===== src/rtl/mdu_sequencer.sv =====
// mdu_sequencer: shift-add MULTU sequencer that writes the HiLo product and stalls the pipeline while busy
module mdu_sequencer #(
  parameter int WIDTH = 32
) (
  input  logic             clk,
  input  logic             rst,
  input  logic             start,
  input  logic [WIDTH-1:0] op_a,
  input  logic [WIDTH-1:0] op_b,
  input  logic             mf_req,
  input  logic             flush,
  output logic             busy,
  output logic             stall,
  output logic             hilo_we,
  output logic [WIDTH-1:0] hi_wdata,
  output logic [WIDTH-1:0] lo_wdata
);
  localparam int CW = $clog2(WIDTH) + 1;
  typedef enum logic [1:0] {IDLE, RUN, DONE} state_t;
  state_t state, state_nx;
  logic [WIDTH-1:0] mcand;
  logic [2*WIDTH:0] acc, acc_add, acc_nx;
  logic [CW-1:0] cnt;
  logic last;
  always_comb begin
    acc_add  = acc[0] ? {acc[2*WIDTH:WIDTH] + {1'b0, mcand}, acc[WIDTH-1:0]} : acc;
    acc_nx   = acc_add >> 1;
    last     = cnt == CW'(WIDTH - 1);
    state_nx = flush ? IDLE :
               state == IDLE ? (start ? RUN : IDLE) :
               state == RUN  ? (last ? DONE : RUN) : IDLE;
  end
  assign busy    = state != IDLE;
  assign stall   = (start || mf_req) && busy;
  // the write is dropped if this DONE cycle is squashed or reset
  assign hilo_we = state == DONE && !flush && rst;
  always_ff @(posedge clk) begin
    if (!rst) begin
      state    <= IDLE;
      cnt      <= '0;
      acc      <= '0;
      mcand    <= '0;
      hi_wdata <= '0;
      lo_wdata <= '0;
    end else begin
      state <= state_nx;
      if (state == IDLE && start && !flush) begin
        mcand <= op_a;
        acc   <= {{(WIDTH+1){1'b0}}, op_b};
        cnt   <= '0;
      end
      if (state == RUN && !flush) begin
        acc <= acc_nx;
        cnt <= cnt + 1'b1;
        if (last) {hi_wdata, lo_wdata} <= acc_nx[2*WIDTH-1:0];
      end
    end
  end
endmodule

===== config.mk =====
export PLATFORM = asap7
export DESIGN_NAME = mdu_sequencer
export DESIGN_NICKNAME = d
export VERILOG_FILES = /design/src/rtl/mdu_sequencer.sv
export SDC_FILE = /design/constraint.sdc
export NUM_CORES = 1
export LEC_CHECK = 0
export BUFFER_PORTS_ARGS = -buffer_cell BUFx2_ASAP7_75t_R
export CAP_MARGIN = 20
export CORE_MARGIN = 2
export CORE_UTILIZATION = 64
export CORNER = BC
export DETAILED_ROUTE_END_ITERATION = 8
export GPL_TIMING_DRIVEN = 0
export HOLD_SLACK_MARGIN = 6.0
export MAX_ROUTING_LAYER = M5
export PLACE_DENSITY = 0.88
export SETUP_SLACK_MARGIN = 10.0
export SYNTH_ARGS = -nofsm -noshare
export SYNTH_HDL_FRONTEND = slang
export SYNTH_SLANG_ARGS = --single-unit

===== constraint.sdc =====
# times in ps, capacitances in fF
create_clock -name clk -period 881 [get_ports clk]
set_clock_uncertainty 15 [all_clocks]
set_input_delay 0 -clock clk [delete_from_list [all_inputs] [get_ports clk]]
set_output_delay 0 -clock clk [all_outputs]
set_load 2 [all_outputs]

Word level (Yosys, flattened, before mapping)

Index checks and enable logic that the tools add are counted.

Flip-flop bits (word level): 168
Output and inout bits: 67
Logic and storage cells: 34

Add/sub/neg operators: 2
Equal/unequal tests: 3
Muxes and demuxes: 9
Bitwise operators: 1
Reduce and logical (&&, ||, !) cells: 13

Operator list:

| cell                                          | number |
|---|---|
| 2-to-1 mux 64 bit                             | 2 |
| 2-to-1 mux 65 bit                             | 1 |
| adder 32 x 32 -> 33 bit                       | 1 |
| 2-to-1 mux 6 bit                              | 2 |
| adder 6 x 1 -> 6 bit, second input constant   | 1 |
| == test 6 x 5 -> 1 bit, second input constant | 1 |
| logical AND 1 bit                             | 6 |
| 2-to-1 mux 2 bit                              | 3 |
| nonzero test 2 bit                            | 2 |
| == test 2 x 1 -> 1 bit, second input constant | 1 |
| == test 2 bit, second input constant          | 1 |
| zero test 2 bit                               | 1 |
| AND reduction 2 bit                           | 1 |
| OR reduction 2 bit                            | 1 |
| zero test 1 bit                               | 1 |
| logical OR 1 bit                              | 1 |
| 2-to-1 mux 1 bit                              | 1 |
| NOT 1 bit                                     | 1 |

Logic depth before layout (Yosys ltp)

Gate-level depths: netlist of the first run.

Word-level depth: 5
Gate-level depth with buffers: 12

Worst setup path before layout of the first run

Ideal clock, no wire load.

Path type: flip-flop to flip-flop
Start: register acc[33]
End: register acc[59]
Setup time: 15.0 ps
Data arrival time: 292.4 ps
Slack: 558.5 ps
Stages on the path, launching flop included: 13
Path buffers: 1
Period minus slack after synthesis: 322.5 ps
Path through: DFFHQNx1 BUFx6f INVx1 FAx1 MAJx2 OA211x2 OR5x1 AO31x2 AO21x1 AO22x2 XOR2x2 AND5x1 OR3x1

Longest elaborated chain between the ends: 3

Ends and longest elaborated chain:

| element                 | RTL line | RTL |
|---|---|---|
| start, declared         | 22       | `logic [2*WIDTH:0] acc, acc_add, acc_nx;` |
| start signal, assigned  | 49       | `acc <= {{(WIDTH+1){1'b0}}, op_b};` |
| start signal, assigned  | 53       | `acc <= acc_nx;` |
| adder 32 x 32 -> 33 bit | 26       | `acc_add = acc[0] ? {acc[2*WIDTH:WIDTH] + {1'b0, mcand}, acc[WIDTH-1:0]} : acc;` |
| 2-to-1 mux 65 bit       | 26       |  |
| 2-to-1 mux 64 bit       | 52       | `if (state == RUN && !flush) begin` |

Every way passes these cells.
A chain may end at the register's enable or synchronous reset.

Worst setup path in the final report of the first run

Start: register mcand[0]
End: register hi_wdata[27]

Longest elaborated chain between the ends: 2

Ends and longest elaborated chain:

| element                 | RTL line | RTL |
|---|---|---|
| start, declared         | 21       | `logic [WIDTH-1:0] mcand;` |
| start signal, assigned  | 48       | `mcand <= op_a;` |
| adder 32 x 32 -> 33 bit | 26       |  |
| 2-to-1 mux 65 bit       | 26       |  |
| end signal, assigned    | 55       | `if (last) {hi_wdata, lo_wdata} <= acc_nx[2*WIDTH-1:0];` |
| end, declared           | 15       | `output logic [WIDTH-1:0] hi_wdata,` |

Every way passes these cells.

==> results, run 1 <==
- The final critical path takes up 39.6% of the cycle.
- The placeable core area is 233 µm².
- Counting the buffers created by CTS gives 17.
- The cell at the root of the clock tree is BUFx4_ASAP7_75t_R.
- Setup violations remaining at the end of the flow were counted as 0.
- The total negative slack is 0 ps.
- The time the final worst path needs with I/O delays and setup is 349 ps.
- Detailed routing inserted a total of 14.3k vias.
- Summed over all nets, wire length on M3 after detailed routing comes to 2330 µm.
- The number of global-route vias before repair is 12.8k.
- The count of placed standard cells in the final layout, fillers left out is 1856.
- The number of cells after detailed placement is 1470.
- The final layout net count is 1802.
- In this run, post-CTS hold repair placed 301 buffers.
- The worst setup path is captured at a flop.
- Port buffering added 135 buffers.
- The floorplan step defined a die boundary enclosing 379 µm².
- The global-route wire length before repair is 6680 µm.
- The async set or reset register ratio after synthesis is 0%.
- The quantity of gates resized following cts is 0.
- The flow ran to the end, and the final reports show no timing, DRC or antenna violations.
- The post-detailed-route via-to-cell ratio is 7.70.
- TritonCTS built the clock tree.
- The initial utilization of the core area, before any placement, comes to 65.8%.
- The part of the total power dissipated in the clock network is 38.5%.
- Summed over all instances, the cell type with the most area after synthesis is DFFHQNx1_ASAP7_75t_R.
- The standard cell area after detailed placement is 166 µm².
- The total global-route track usage is 17.6%.
- Summing the areas of all and, or, nand and nor instances in the mapped netlist gives 24.7% of the synthesized area.
- In the post-synthesis netlist, the biggest area contributors are DFFHQNx1_ASAP7_75t_R, OA211x2_ASAP7_75t_R, NAND2x1_ASAP7_75t_R.
- The number of sinks driven by the clock tree is 168.
- At the worst endpoint, the arrival time is 390 ps.
- Registers are responsible for 43.6% of the overall power.
- The type of the worst min-delay path is primary input to flop.
- The wire length per cell after detailed routing is 2.48 µm.
- Counting every net in the synthesized netlist gives 1293.
- The cell row count is 56.
- After legalization and detailed placement, the total HPWL measured 2880 µm.
- The detailed router put a total of 1410 µm of wire on M2.
- The largest family of logic cells by synthesized area is compound AO/OA/AOI/OAI gates.
- The final instance area is 198 µm².
- The xor-xnor portion of the synthesized cell area is 7.06%.
- For this run the aggregate overflow at the end of global routing stands at 0.
- Along the worst path, the maximum fanout reaches 4.
- The number of warnings reported in the yosys synthesis log is 1.
- Setup slack closes at 532 ps.
- The number of different library cells in the post-synthesis netlist is 45.
- The die is 19.5 µm wide.
- The synthesized-area fraction occupied by adder cells is 1.93%.
- The max-capacitance violation count is 0.
- STA classifies the critical path startpoint as a flop.
- The die height is 19.5 µm.
- The post-detailed-routing wire length is 4600 µm.
- Summing the sequential cell areas from Yosys gives 32.0% of the chip area.
- Power spread over the standard cell area amounts to 3510 mW/mm².
- The mapped netlist covers 153 µm².
- The measured slew at the worst slew-check pin is 73.9 ps.
- In this run the post-CTS setup repair buffer count came out at 0.
- At the end of the flow the core is filled with cells to 85.1%.
- The detailed-routed wire length on M4 is 642 µm.
- The CTS H-tree depth is 4.
- By instance count, the leading cell after synthesis is DFFHQNx1_ASAP7_75t_R.
- The top-area cell type share of the netlist area is 32.0%.
- Of the total power, combinational logic draws 17.9%.
- The worst-case vdd ir drop is 1910 µV.
- The power dissipated by switching net loads is 0.209 mW.
- The top flip-flop cell by instance count after synthesis is DFFHQNx1_ASAP7_75t_R.
- The endpoint required time on the critical path is 922 ps.
- The pre-antenna-repair detailed-routing pass consisted of 4 iterations.
- Counting flops and latches in the post-synthesis netlist gives 168.
- The number of remaining DRC errors is 0.
- The synthesized netlist cell count is 1223.
- The post-route antenna net violation count is 0.
- The ratio of cells with drive above 1 in the final layout is 56.5%.
- The critical setup path kind is flop to flop.
- The number of hold violations in the final report came to 0.
- No sink is reached through more buffers than the 2 on the longest clock path.
- Net switching is 30.0% of the power.
- The compound-cell area share of the yosys netlist is 24.8%.
- The internal power of the cells totals 0.487 mW.
- Setup repair after global routing left no endpoint under its margin.
- The maximum number of pins on one net before global-route repair is 19.
- The count of inserted antenna diode cells is 0.
- The growth of design area from synthesis to finish is 29.3%.
- The I/O pin total is 136.
- Timing analysis after detailed placement gives a worst setup slack of 538 ps.
- Static timing analysis puts the maximum clock frequency at 2860 MHz.
- Counting instances in the post-synthesis netlist gives the leading cell types as DFFHQNx1_ASAP7_75t_R, INVx1_ASAP7_75t_R, NAND2x1_ASAP7_75t_R.
- The average footprint of a synthesized cell is 0.125 µm².
- The analysis attributes to cell leakage a power of 138 nW.
- The relative slew slack is 76.9%.
- The first routing iteration left 379 violations.
- The routability congestion estimate from global placement is 0.669.
- The final-report max-slew violation count came to 0.
- Clock-pin slew was measured on the worst setup and hold paths at 20 ps.
- At the later pin of the worst-skew pair, clock insertion delay measures 66 ps.
-- sequential cells by signal, summed over array words and instances, names as in the netlist --
register  count
acc          64
hi_wdata     32
lo_wdata     32
mcand        32
cnt           6
state         2
-- layout by cell type, fill, tap and decap left out, types with 3 or more instances in the layout --
cell / netlist / layout
INVx1_ASAP7_75t_R: 131 / 131
AO221x1_ASAP7_75t_R: 19 / 19
OA21x2_ASAP7_75t_R: 34 / 34
XNOR2x1_ASAP7_75t_R: 5 / 5
XOR2x2_ASAP7_75t_R: 39 / 39
AND2x2_ASAP7_75t_R: 78 / 78
MAJx2_ASAP7_75t_R: 21 / 21
AO32x1_ASAP7_75t_R: 4 / 4
NAND2x1_ASAP7_75t_R: 119 / 119
OR4x1_ASAP7_75t_R: 8 / 8
XNOR2x2_ASAP7_75t_R: 23 / 23
AO21x1_ASAP7_75t_R: 42 / 42
NAND3x1_ASAP7_75t_R: 4 / 4
AND4x1_ASAP7_75t_R: 36 / 36
BUFx4f_ASAP7_75t_R: 5 / 5
AND5x1_ASAP7_75t_R: 5 / 5
INVx8_ASAP7_75t_R: 0 / 4
DFFHQNx1_ASAP7_75t_R: 168 / 168
OA211x2_ASAP7_75t_R: 111 / 111
OAI22x1_ASAP7_75t_R: 12 / 12
NOR2x1_ASAP7_75t_R: 39 / 39
AO211x2_ASAP7_75t_R: 3 / 3
BUFx2_ASAP7_75t_R: 86 / 576
OR3x1_ASAP7_75t_R: 34 / 34
AND3x1_ASAP7_75t_R: 53 / 53
BUFx6f_ASAP7_75t_R: 8 / 8
AOI21x1_ASAP7_75t_R: 13 / 13
BUFx10_ASAP7_75t_R: 0 / 16
AOI211x1_ASAP7_75t_R: 21 / 21
OR2x2_ASAP7_75t_R: 34 / 34
BUFx3_ASAP7_75t_R: 10 / 10
INVx5_ASAP7_75t_R: 0 / 5
AO22x1_ASAP7_75t_R: 25 / 25
OAI21x1_ASAP7_75t_R: 12 / 12
-- final cells by class --
class | count | area (µm²)
Tap cell | 112 | 3.27
Inverter | 131 | 5.73
Multi-Input combinational cell | 815 | 89.6
Buffer | 109 | 8.89
Timing Repair Buffer | 490 | 35.7
Fill cell | 838 | 34.6
Sequential cell | 168 | 49.0
Clock inverter | 14 | 2.55
Clock buffer | 17 | 3.37
-- cells by family (layout without fill, tap and decap cells) --
family,after synthesis,in the layout
simple gates,416,416
fa+ha+maj,22,22
xor+xnor,67,67
compound gates,310,310
buf+inv,240,761
flops,168,168
-- per-layer routing --
| metal | part of all wire, % | vias up | global-route usage, % |
|---|---|---|---|
| M1 | - | 5218 | - |
| M2 | 31 | 7444 | 28.7 |
| M3 | 51 | 1406 | 29.0 |
| M4 | 14 | 215 | 3.37 |
| M5 | 4.6 | 0 | 4.16 |
| M6 | 0 | 0 | - |
| M7 | 0 | - | - |
-- power by group through the flow --
| stage | logic, mW | clock network, mW | registers [mW] |
|---|---|---|---|
| floorplan | 0.0671 | 0 | 0.312 |
| global placement | 0.0826 | 0 | 0.313 |
| detailed placement | 0.0834 | 0 | 0.313 |
| CTS | 0.115 | 0.264 | 0.304 |
| global route | 0.127 | 0.275 | 0.303 |
| finish | 0.125 | 0.268 | 0.303 |
-- metrics by stage --
| stage | power, mW | hold slack [ps] |
|---|---|---|
| CTS | 0.682 | -24.7 |
| floorplan | 0.379 | -4.29 |
| global placement | 0.396 | 7.40 |
| global route | 0.705 | 7.81 |
| finish | 0.696 | 8.66 |
| detailed placement | 0.396 | 7.57 |
-- worst max-delay path, cell delays in order (launching register included) --
cell	delay, ps
DFFHQNx1_ASAP7_75t_R	55
NOR2x1_ASAP7_75t_R	18
FAx1_ASAP7_75t_R	24
MAJx2_ASAP7_75t_R	27
OA211x2_ASAP7_75t_R	24
OR5x1_ASAP7_75t_R	37
AO31x2_ASAP7_75t_R	19
AO21x1_ASAP7_75t_R	19
AO22x2_ASAP7_75t_R	24
XOR2x2_ASAP7_75t_R	31
AND5x1_ASAP7_75t_R	31
OR3x1_ASAP7_75t_R	13
-- path summary, 6_finish.rpt --
check                              start           end  slack [ps]  depth (start not counted)
worst max register to register  mcand[0]  hi_wdata[27]         532                         11
worst min-delay path             op_b[9]        acc[9]           9                          9
worst max-delay path            mcand[0]  hi_wdata[27]         532                         11
worst min register to register   acc[20]  lo_wdata[19]          35                          2
Note: power is estimated with default switching activity, not from simulation.
==> run 2: changes to the inputs <==
- CORE_UTILIZATION: 64 -> 54
- PLACE_DENSITY: 0.88 -> 0.79
- clock period: 881 -> 312 ps (I/O delays scaled with it)
==> results, run 2 (same netlist as run 1, synthesis figures left out) <==
- The final layout net count is 1821 (was 1802).
- The I/O pin total is 136 (unchanged).
- The type of the worst min-delay path is primary input to flop (unchanged).
- The part of the total power dissipated in the clock network is 38.5% (about the same).
- The number of remaining DRC errors is 0 (unchanged).
- The number of global-route vias before repair was 12.4k (was 12.8k).
- The worst path arrival time is 356 ps (was 390 ps).
- The endpoint required time on the critical path is 352 ps (was 922 ps).
- The post-detailed-routing wire length is 4340 µm (was 4600 µm).
- Status: finished, violations left (was completed).
- The setup violation total in the final timing report was 2 (was 0).
- The total global-route track usage is 15.0% (was 17.6%).
- The TritonCTS clock tree is built (unchanged).
- The global-route wire length before repair is 6450 µm (was 6680 µm).
- The number of cells after detailed placement is 1480 (was 1470).
- The DRC violation total after the first TritonRoute iteration is 291 (was 379).
- The post-route worst hold slack is 8.25 ps (was 8.66 ps).
- The cell row count is 61 (was 56).
- The clock latency of the later-clocked register in the worst-skew pair is 66 ps (about the same).
- The power per standard cell area is 9750 mW/mm² (was 3510 mW/mm²).
- The count of placed standard cells in the final layout, fillers left out came to 1885 (was 1856).
- The switching part of the total was 29.8% (was 30.0%).
- The checks that failed: setup timing.
- The routability congestion estimate from global placement is 0.670 (was 0.669).
- The internal power is 1.38 mW (was 0.487 mW).
- The pre-CTS setup slack is -22.4 ps (was 538 ps).
- The growth of design area from synthesis to finish is 31.5% (was 29.3%).
- The CTS H-tree depth is 4 (unchanged).
- The maximum number of pins on one net before global-route repair is 19 (unchanged).
- The number of hold violations in the final report came to 0 (unchanged).
- The die height is 20.8 µm (was 19.5 µm).
- The slack of the critical path is -4.03 ps (was 532 ps).
- The register with the most flip-flops was acc (unchanged).
- The buffer levels on the longest clock path is 2 (unchanged).
- The leakage power figure is 141 nW (was 138 nW).
- The final-report max-slew violation count is 0 (unchanged).
- The flip-flop count of the largest register, all copies and words added is 64 (unchanged).
- The count of inserted antenna diode cells is 0 (unchanged).
- The total negative slack is -7.84 ps (was 0 ps).
- The critical setup path kind is flop to flop (unchanged).
- The number of sinks driven by the clock tree is 168 (unchanged).
- The fraction of power consumed by sequential logic is 43.6% (about the same).
- The post-route antenna net violation count is 0 (unchanged).
- The overall power is 1.96 mW (was 0.696 mW).
- The most common cell after layout, fill and taps aside is BUFx2_ASAP7_75t_R (unchanged).
- The startpoint type of the worst setup path is a flop (unchanged).
- The detailed placer's ending HPWL is 2950 µm (was 2880 µm).
- The effective utilization at floorplan was 55.6% (was 65.8%).
- The placeable core area was 276 µm² (was 233 µm²).
- The die outline area is 434 µm² (was 379 µm²).
- The final cell utilization of the core was 73.1% (was 85.1%).
- The cell at the root of the clock tree is BUFx4_ASAP7_75t_R (unchanged).
- The die outline width is 20.8 µm (was 19.5 µm).
- The number of buffers created by CTS is 17 (unchanged).
- The worst-case vdd ir drop is 4380 µV (was 1910 µV).
- The clock edge transition at the registers on the reported setup and hold paths is 16 ps (was 20 ps).
- The post-detailed-route via-to-cell ratio is 7.29 (was 7.70).
- The maximum operating frequency is 3160 MHz (was 2860 MHz).
- The final instance area is 201 µm² (was 198 µm²).
- The global-route congestion overflow total is 0 (unchanged).
- The type of element capturing the critical path is a flop (unchanged).
- Setup repair after global routing missed its margin: true (was false).
- The vias after detailed routing is 13.7k (was 14.3k).
- The ratio of cells with drive above 1 in the final layout is 57.6% (was 56.5%).
- Most used cells in the layout excluding fill and tap cells: BUFx2_ASAP7_75t_R, DFFHQNx1_ASAP7_75t_R, INVx1_ASAP7_75t_R, NAND2x1_ASAP7_75t_R, OA211x2_ASAP7_75t_R (unchanged).
- The wire length per cell after detailed routing is 2.30 µm (was 2.48 µm).
- The combinational power share was 17.9% (about the same).
- The measured slew at the worst slew-check pin came to 68.1 ps (was 73.9 ps).
- The time the final worst path needs with I/O delays and setup came to 316 ps (was 349 ps).
- The power dissipated by switching net loads is 0.585 mW (was 0.209 mW).
- The detailed-router iteration count before antenna repair is 4 (unchanged).
- The relative slew slack is 78.7% (was 76.9%).
- The number of buffers added on ports is 135 (unchanged).
- The share of the cycle needed by the critical path after routing was 101% (was 39.6%).
- The worst-path maximum fanout came to 3 (was 4).
- The max-capacitance violation count is 0 (unchanged).
- The standard cell area after detailed placement was 167 µm² (was 166 µm²).
==> run 2: changes by cell type in the layout (fill, tap and decap cells not counted), moves of 2 or more <==
cell and delta:
INVx1_ASAP7_75t_R -2, CKINVDCx5p33_ASAP7_75t_R +2, DFFHQNx2_ASAP7_75t_R +5, CKINVDCx6p67_ASAP7_75t_R +2, INVx2_ASAP7_75t_R +2, BUFx2_ASAP7_75t_R +2
INVx8_ASAP7_75t_R -4, DFFHQNx1_ASAP7_75t_R -5, BUFx3_ASAP7_75t_R +15
==> run 2: repair_timing <==
item	in CTS	in global routing
gates resized for setup	4	7
pin swaps	18	14
cloned	0	1
endpoints found under the hold margin	141	23
setup buffers	9	8
hold buffers	307	49
endpoints found under the setup margin	25	36
==> run 2: critical path, stage by stage (launching register included) <==
cell and delay, ps:
DFFHQNx2_ASAP7_75t_R 46, NOR2x1_ASAP7_75t_R 13, FAx1_ASAP7_75t_R 20, MAJx2_ASAP7_75t_R 26
OA211x2_ASAP7_75t_R 24, OR5x1_ASAP7_75t_R 35, AO31x2_ASAP7_75t_R 17, AO21x1_ASAP7_75t_R 18
AO22x2_ASAP7_75t_R 22, XOR2x2_ASAP7_75t_R 27, AND5x1_ASAP7_75t_R 28, OR3x1_ASAP7_75t_R 12
==> run 2: power by group through the flow <==
stage / combinational, mW / sequential [mW] / clock [mW]
floorplan: 0.190 / 0.882 / 0
global placement: 0.235 / 0.884 / 0
detailed placement: 0.237 / 0.884 / 0
CTS: 0.329 / 0.856 / 0.754
global route: 0.362 / 0.856 / 0.780
finish: 0.351 / 0.856 / 0.757
==> run 2: per-layer routing <==
metal	share of wire [%]	wire, µm	global-route usage, %
M2	34	1500	25.5
M3	50	2160	24.4
M4	12	536	2.77
M5	3.4	149	3.04
M6	0	0	-
M7	0	0	-
==> run 2: worst paths after layout <==
path                            startpoint           end  slack [ps]  cells past startpoint
worst max-delay path              mcand[0]       acc[59]          -4                     11
worst min-delay path              op_b[13]       acc[13]           8                      8
worst max register to register    mcand[0]       acc[59]          -4                     11
worst min register to register     acc[25]  lo_wdata[24]          35                      2
==> run 2: cell type report <==
cell class | instances | area (µm²)
repair buffers | 509 | 37.6
well taps | 122 | 3.56
clock inverters | 14 | 3.56
plain buffers | 109 | 8.89
clock buffers | 17 | 3.37
flip-flops and latches | 168 | 49.1
multi-input cells | 815 | 89.7
inverters | 131 | 5.76
fillers | 1333 | 74.3
==> run 3: changes to the inputs <==
- BUFFER_PORTS_ARGS: -buffer_cell BUFx2_ASAP7_75t_R -> -buffer_cell BUFx4_ASAP7_75t_R
==> results, run 3 (same netlist as run 1, synthesis figures left out) <==
- The ratio of cells with drive above 1 in the final layout was 57.0% (was 57.6%).
- The max-capacitance violation count is 0 (unchanged).
- The most common cell after layout, fill and taps aside is BUFx2_ASAP7_75t_R (unchanged).
- The global-route wire length before repair is 6430 µm (was 6450 µm).
- The critical register-to-register path startpoint is mcand[0] (unchanged).
- The multi-input combinational cell area came to 89.7 µm² (unchanged).
- The type of element capturing the critical path was a flop (unchanged).
- The number of buffers created by CTS was 17 (unchanged).
- The maximum operating frequency is 3110 MHz (was 3160 MHz).
- The placeable core area came to 276 µm² (unchanged).
- The end of the worst hold path is mcand[0] (was acc[13]).
- The leakage power figure is 145 nW (was 141 nW).
- The worst path arrival time was 362 ps (was 356 ps).
- The number of remaining DRC errors was 0 (unchanged).
- The growth of design area from synthesis to finish is 32.6% (was 31.5%).
- Violations in the final reports: setup timing (unchanged).
- The slack of the critical path is -9.59 ps (was -4.03 ps).
- The internal power is 1.39 mW (was 1.38 mW).
- The register with the most flip-flops is acc (unchanged).
- The post-detailed-route via-to-cell ratio is 7.25 (was 7.29).
- The measured slew at the worst slew-check pin is 75.0 ps (was 68.1 ps).
- The endpoint required time on the critical path is 352 ps (about the same).
- The setup violation total in the final timing report is 3 (was 2).
- The CTS H-tree depth was 4 (unchanged).
- The detailed placer's ending HPWL was 2970 µm (was 2950 µm).
- The maximum number of pins on one net before global-route repair was 19 (unchanged).
- The hold path depth is 7 (was 8).
- The cell at the root of the clock tree was BUFx4_ASAP7_75t_R (unchanged).
- The worst-path maximum fanout came to 3 (unchanged).
- The vias after detailed routing came to 13.5k (was 13.7k).
- The number of buffers added on ports is 135 (unchanged).
- The flip-flop count of the largest register, all copies and words added is 64 (unchanged).
- The number of global-route vias before repair was 12.3k (was 12.4k).
- The TritonCTS clock tree was built (unchanged).
- Most used cells in the layout excluding fill and tap cells: BUFx2_ASAP7_75t_R, DFFHQNx1_ASAP7_75t_R, BUFx4_ASAP7_75t_R, INVx1_ASAP7_75t_R, NAND2x1_ASAP7_75t_R (was BUFx2_ASAP7_75t_R, DFFHQNx1_ASAP7_75t_R, INVx1_ASAP7_75t_R, NAND2x1_ASAP7_75t_R, OA211x2_ASAP7_75t_R).
- The pre-CTS setup slack is -22.5 ps (was -22.4 ps).
- The number of sinks driven by the clock tree was 168 (unchanged).
- The final-report max-slew violation count was 0 (unchanged).
- The number of hold violations in the final report is 0 (unchanged).
- The die outline width came to 20.8 µm (unchanged).
- The worst-case register-to-register setup slack came to -10 ps (was -4 ps).
- The effective utilization at floorplan is 55.6% (unchanged).
- Status: finished, violations left (unchanged).
- The endpoint of the worst register-to-register path is hi_wdata[27] (was acc[59]).
- The DRC violation total after the first TritonRoute iteration is 363 (was 291).
- The relative slew slack is 76.6% (was 78.7%).
- The I/O pin total is 136 (unchanged).
- The critical setup path kind is flop to flop (unchanged).
- The post-detailed-routing wire length is 4250 µm (was 4340 µm).
- The buffer levels on the longest clock path is 2 (unchanged).
- The combinational power share is 18.0% (was 17.9%).
- The critical hold path startpoint is op_a[0] (was op_b[13]).
- The post-route antenna net violation count is 0 (unchanged).
- The worst reg2reg path depth is 11 (unchanged).
- The count of inserted antenna diode cells is 0 (unchanged).
- The power dissipated by switching net loads is 0.579 mW (was 0.585 mW).
- The share of the cycle needed by the critical path after routing is 103% (was 101%).
- The detailed-router iteration count before antenna repair is 5 (was 4).
- The wire length per cell after detailed routing is 2.29 µm (was 2.30 µm).
- The cell row count is 61 (unchanged).
- The time the final worst path needs with I/O delays and setup is 322 ps (was 316 ps).
- The type of the worst min-delay path is primary input to flop (unchanged).
- Setup repair after global routing missed its margin: true (unchanged).
- The part of the total power dissipated in the clock network is 38.5% (about the same).
- The final layout net count is 1795 (was 1821).
- The die height is 20.8 µm (unchanged).
- The clock latency of the later-clocked register in the worst-skew pair is 66 ps (about the same).
- The total global-route track usage is 15.0% (about the same).
- The routability congestion estimate from global placement was 0.676 (was 0.670).
- The power per standard cell area was 9690 mW/mm² (was 9750 mW/mm²).
- The worst-case vdd ir drop was 4320 µV (was 4380 µV).
- The clock edge transition at the registers on the reported setup and hold paths was 18 ps (was 16 ps).
- The die outline area is 434 µm² (unchanged).
- The final-layout fill cell count is 1309 (was 1333).
- The final cell utilization of the core is 73.7% (was 73.1%).
- The startpoint type of the worst setup path was a flop (unchanged).
- The global-route congestion overflow total is 0 (unchanged).
- The fraction of power consumed by sequential logic was 43.5% (was 43.6%).
- The switching part of the total was 29.4% (was 29.8%).
- The register area was 49.1 µm² (unchanged).
run 3: changes by cell type in the layout (fill, tap and decap cells not counted), sizes merged:
| cell | delta |
|---|---|
| CKINVDC | -3 |
| INV | +3 |
| BUF | -25 |
run 3: power groups by stage:
| stage | clock [mW] | combinational, mW | sequential [mW] |
|---|---|---|---|
| 2_1_floorplan | 0 | 0.190 | 0.882 |
| 3_3_place_gp | 0 | 0.247 | 0.884 |
| 3_5_place_dp | 0 | 0.249 | 0.884 |
| 4_1_cts | 0.757 | 0.342 | 0.856 |
| 5_1_grt | 0.780 | 0.366 | 0.856 |
| 6_report | 0.758 | 0.354 | 0.855 |
run 3: final cells by class:
class,instances,area share [%]
buffer,109,4.38
clock buffer,18,1.69
clock inverter,14,1.46
inverter,131,2.85
multi-input combinational,815,44.2
sequential,168,24.2
tap,122,1.75
timing repair buffer,483,19.5
run 3: repair_timing:
action | CTS | global route
pin swaps | 20 | 43
hold endpoints to repair | 123 | 8
setup buffers | 10 | 10
endpoints found under the setup margin | 21 | 39
gates cloned | 0 | 1
gates resized for setup | 6 | 9
hold buffers | 307 | 20
run 3: layer usage:
| metal | wire length, µm | part of all wire (%) | GRT usage, % | vias up |
|---|---|---|---|---|
| M4 | 528 | 12 | 2.97 | 123 |
| M7 | 0 | 0 | - | - |
| M2 | 1460 | 34 | 25.4 | 7202 |
| M1 | - | - | - | 5204 |
| M5 | 135 | 3.2 | 2.67 | 0 |
| M3 | 2130 | 50 | 24.6 | 960 |
| M6 | 0 | 0 | - | 0 |
run 3: how the worst max path moves through the flow:
stage,start,endpoint,slack [ps],depth (start not counted)
2_1_floorplan,mcand[0],hi_wdata[27],-3,11
3_3_place_gp,mcand[0],hi_wdata[27],-22,11
3_5_place_dp,acc[32],acc[59],-23,11
4_1_cts,mcand[0],acc[59],-5,11
5_1_grt,acc[33],hi_wdata[27],-12,12
6_report,mcand[0],hi_wdata[27],-10,11
run 3: critical path: stages, from the launching register on:
cell and delay, ps:
DFFHQNx2_ASAP7_75t_R 46, NOR2x1_ASAP7_75t_R 13, FAx1_ASAP7_75t_R 21, MAJx2_ASAP7_75t_R 28, OA211x2_ASAP7_75t_R 24, OR5x1_ASAP7_75t_R 35, AO31x2_ASAP7_75t_R 17, AO21x1_ASAP7_75t_R 18
AO22x2_ASAP7_75t_R 22, XOR2x2_ASAP7_75t_R 27, AND5x1_ASAP7_75t_R 28, OR3x1_ASAP7_75t_R 13
run 3: stage by stage:
stage	cells	hold WS, ps	instance area, µm²	total power, mW	TNS, ps
floorplan	1223	-4.29	153	1.07	-6.28
global placement	1480	12.8	171	1.13	-126
detailed placement	1480	13.0	171	1.13	-146
CTS	1829	-18.9	200	1.95	-10.1
global route	1860	7.39	203	2.00	-39.0
finish	1860	6.87	203	1.97	-20.0
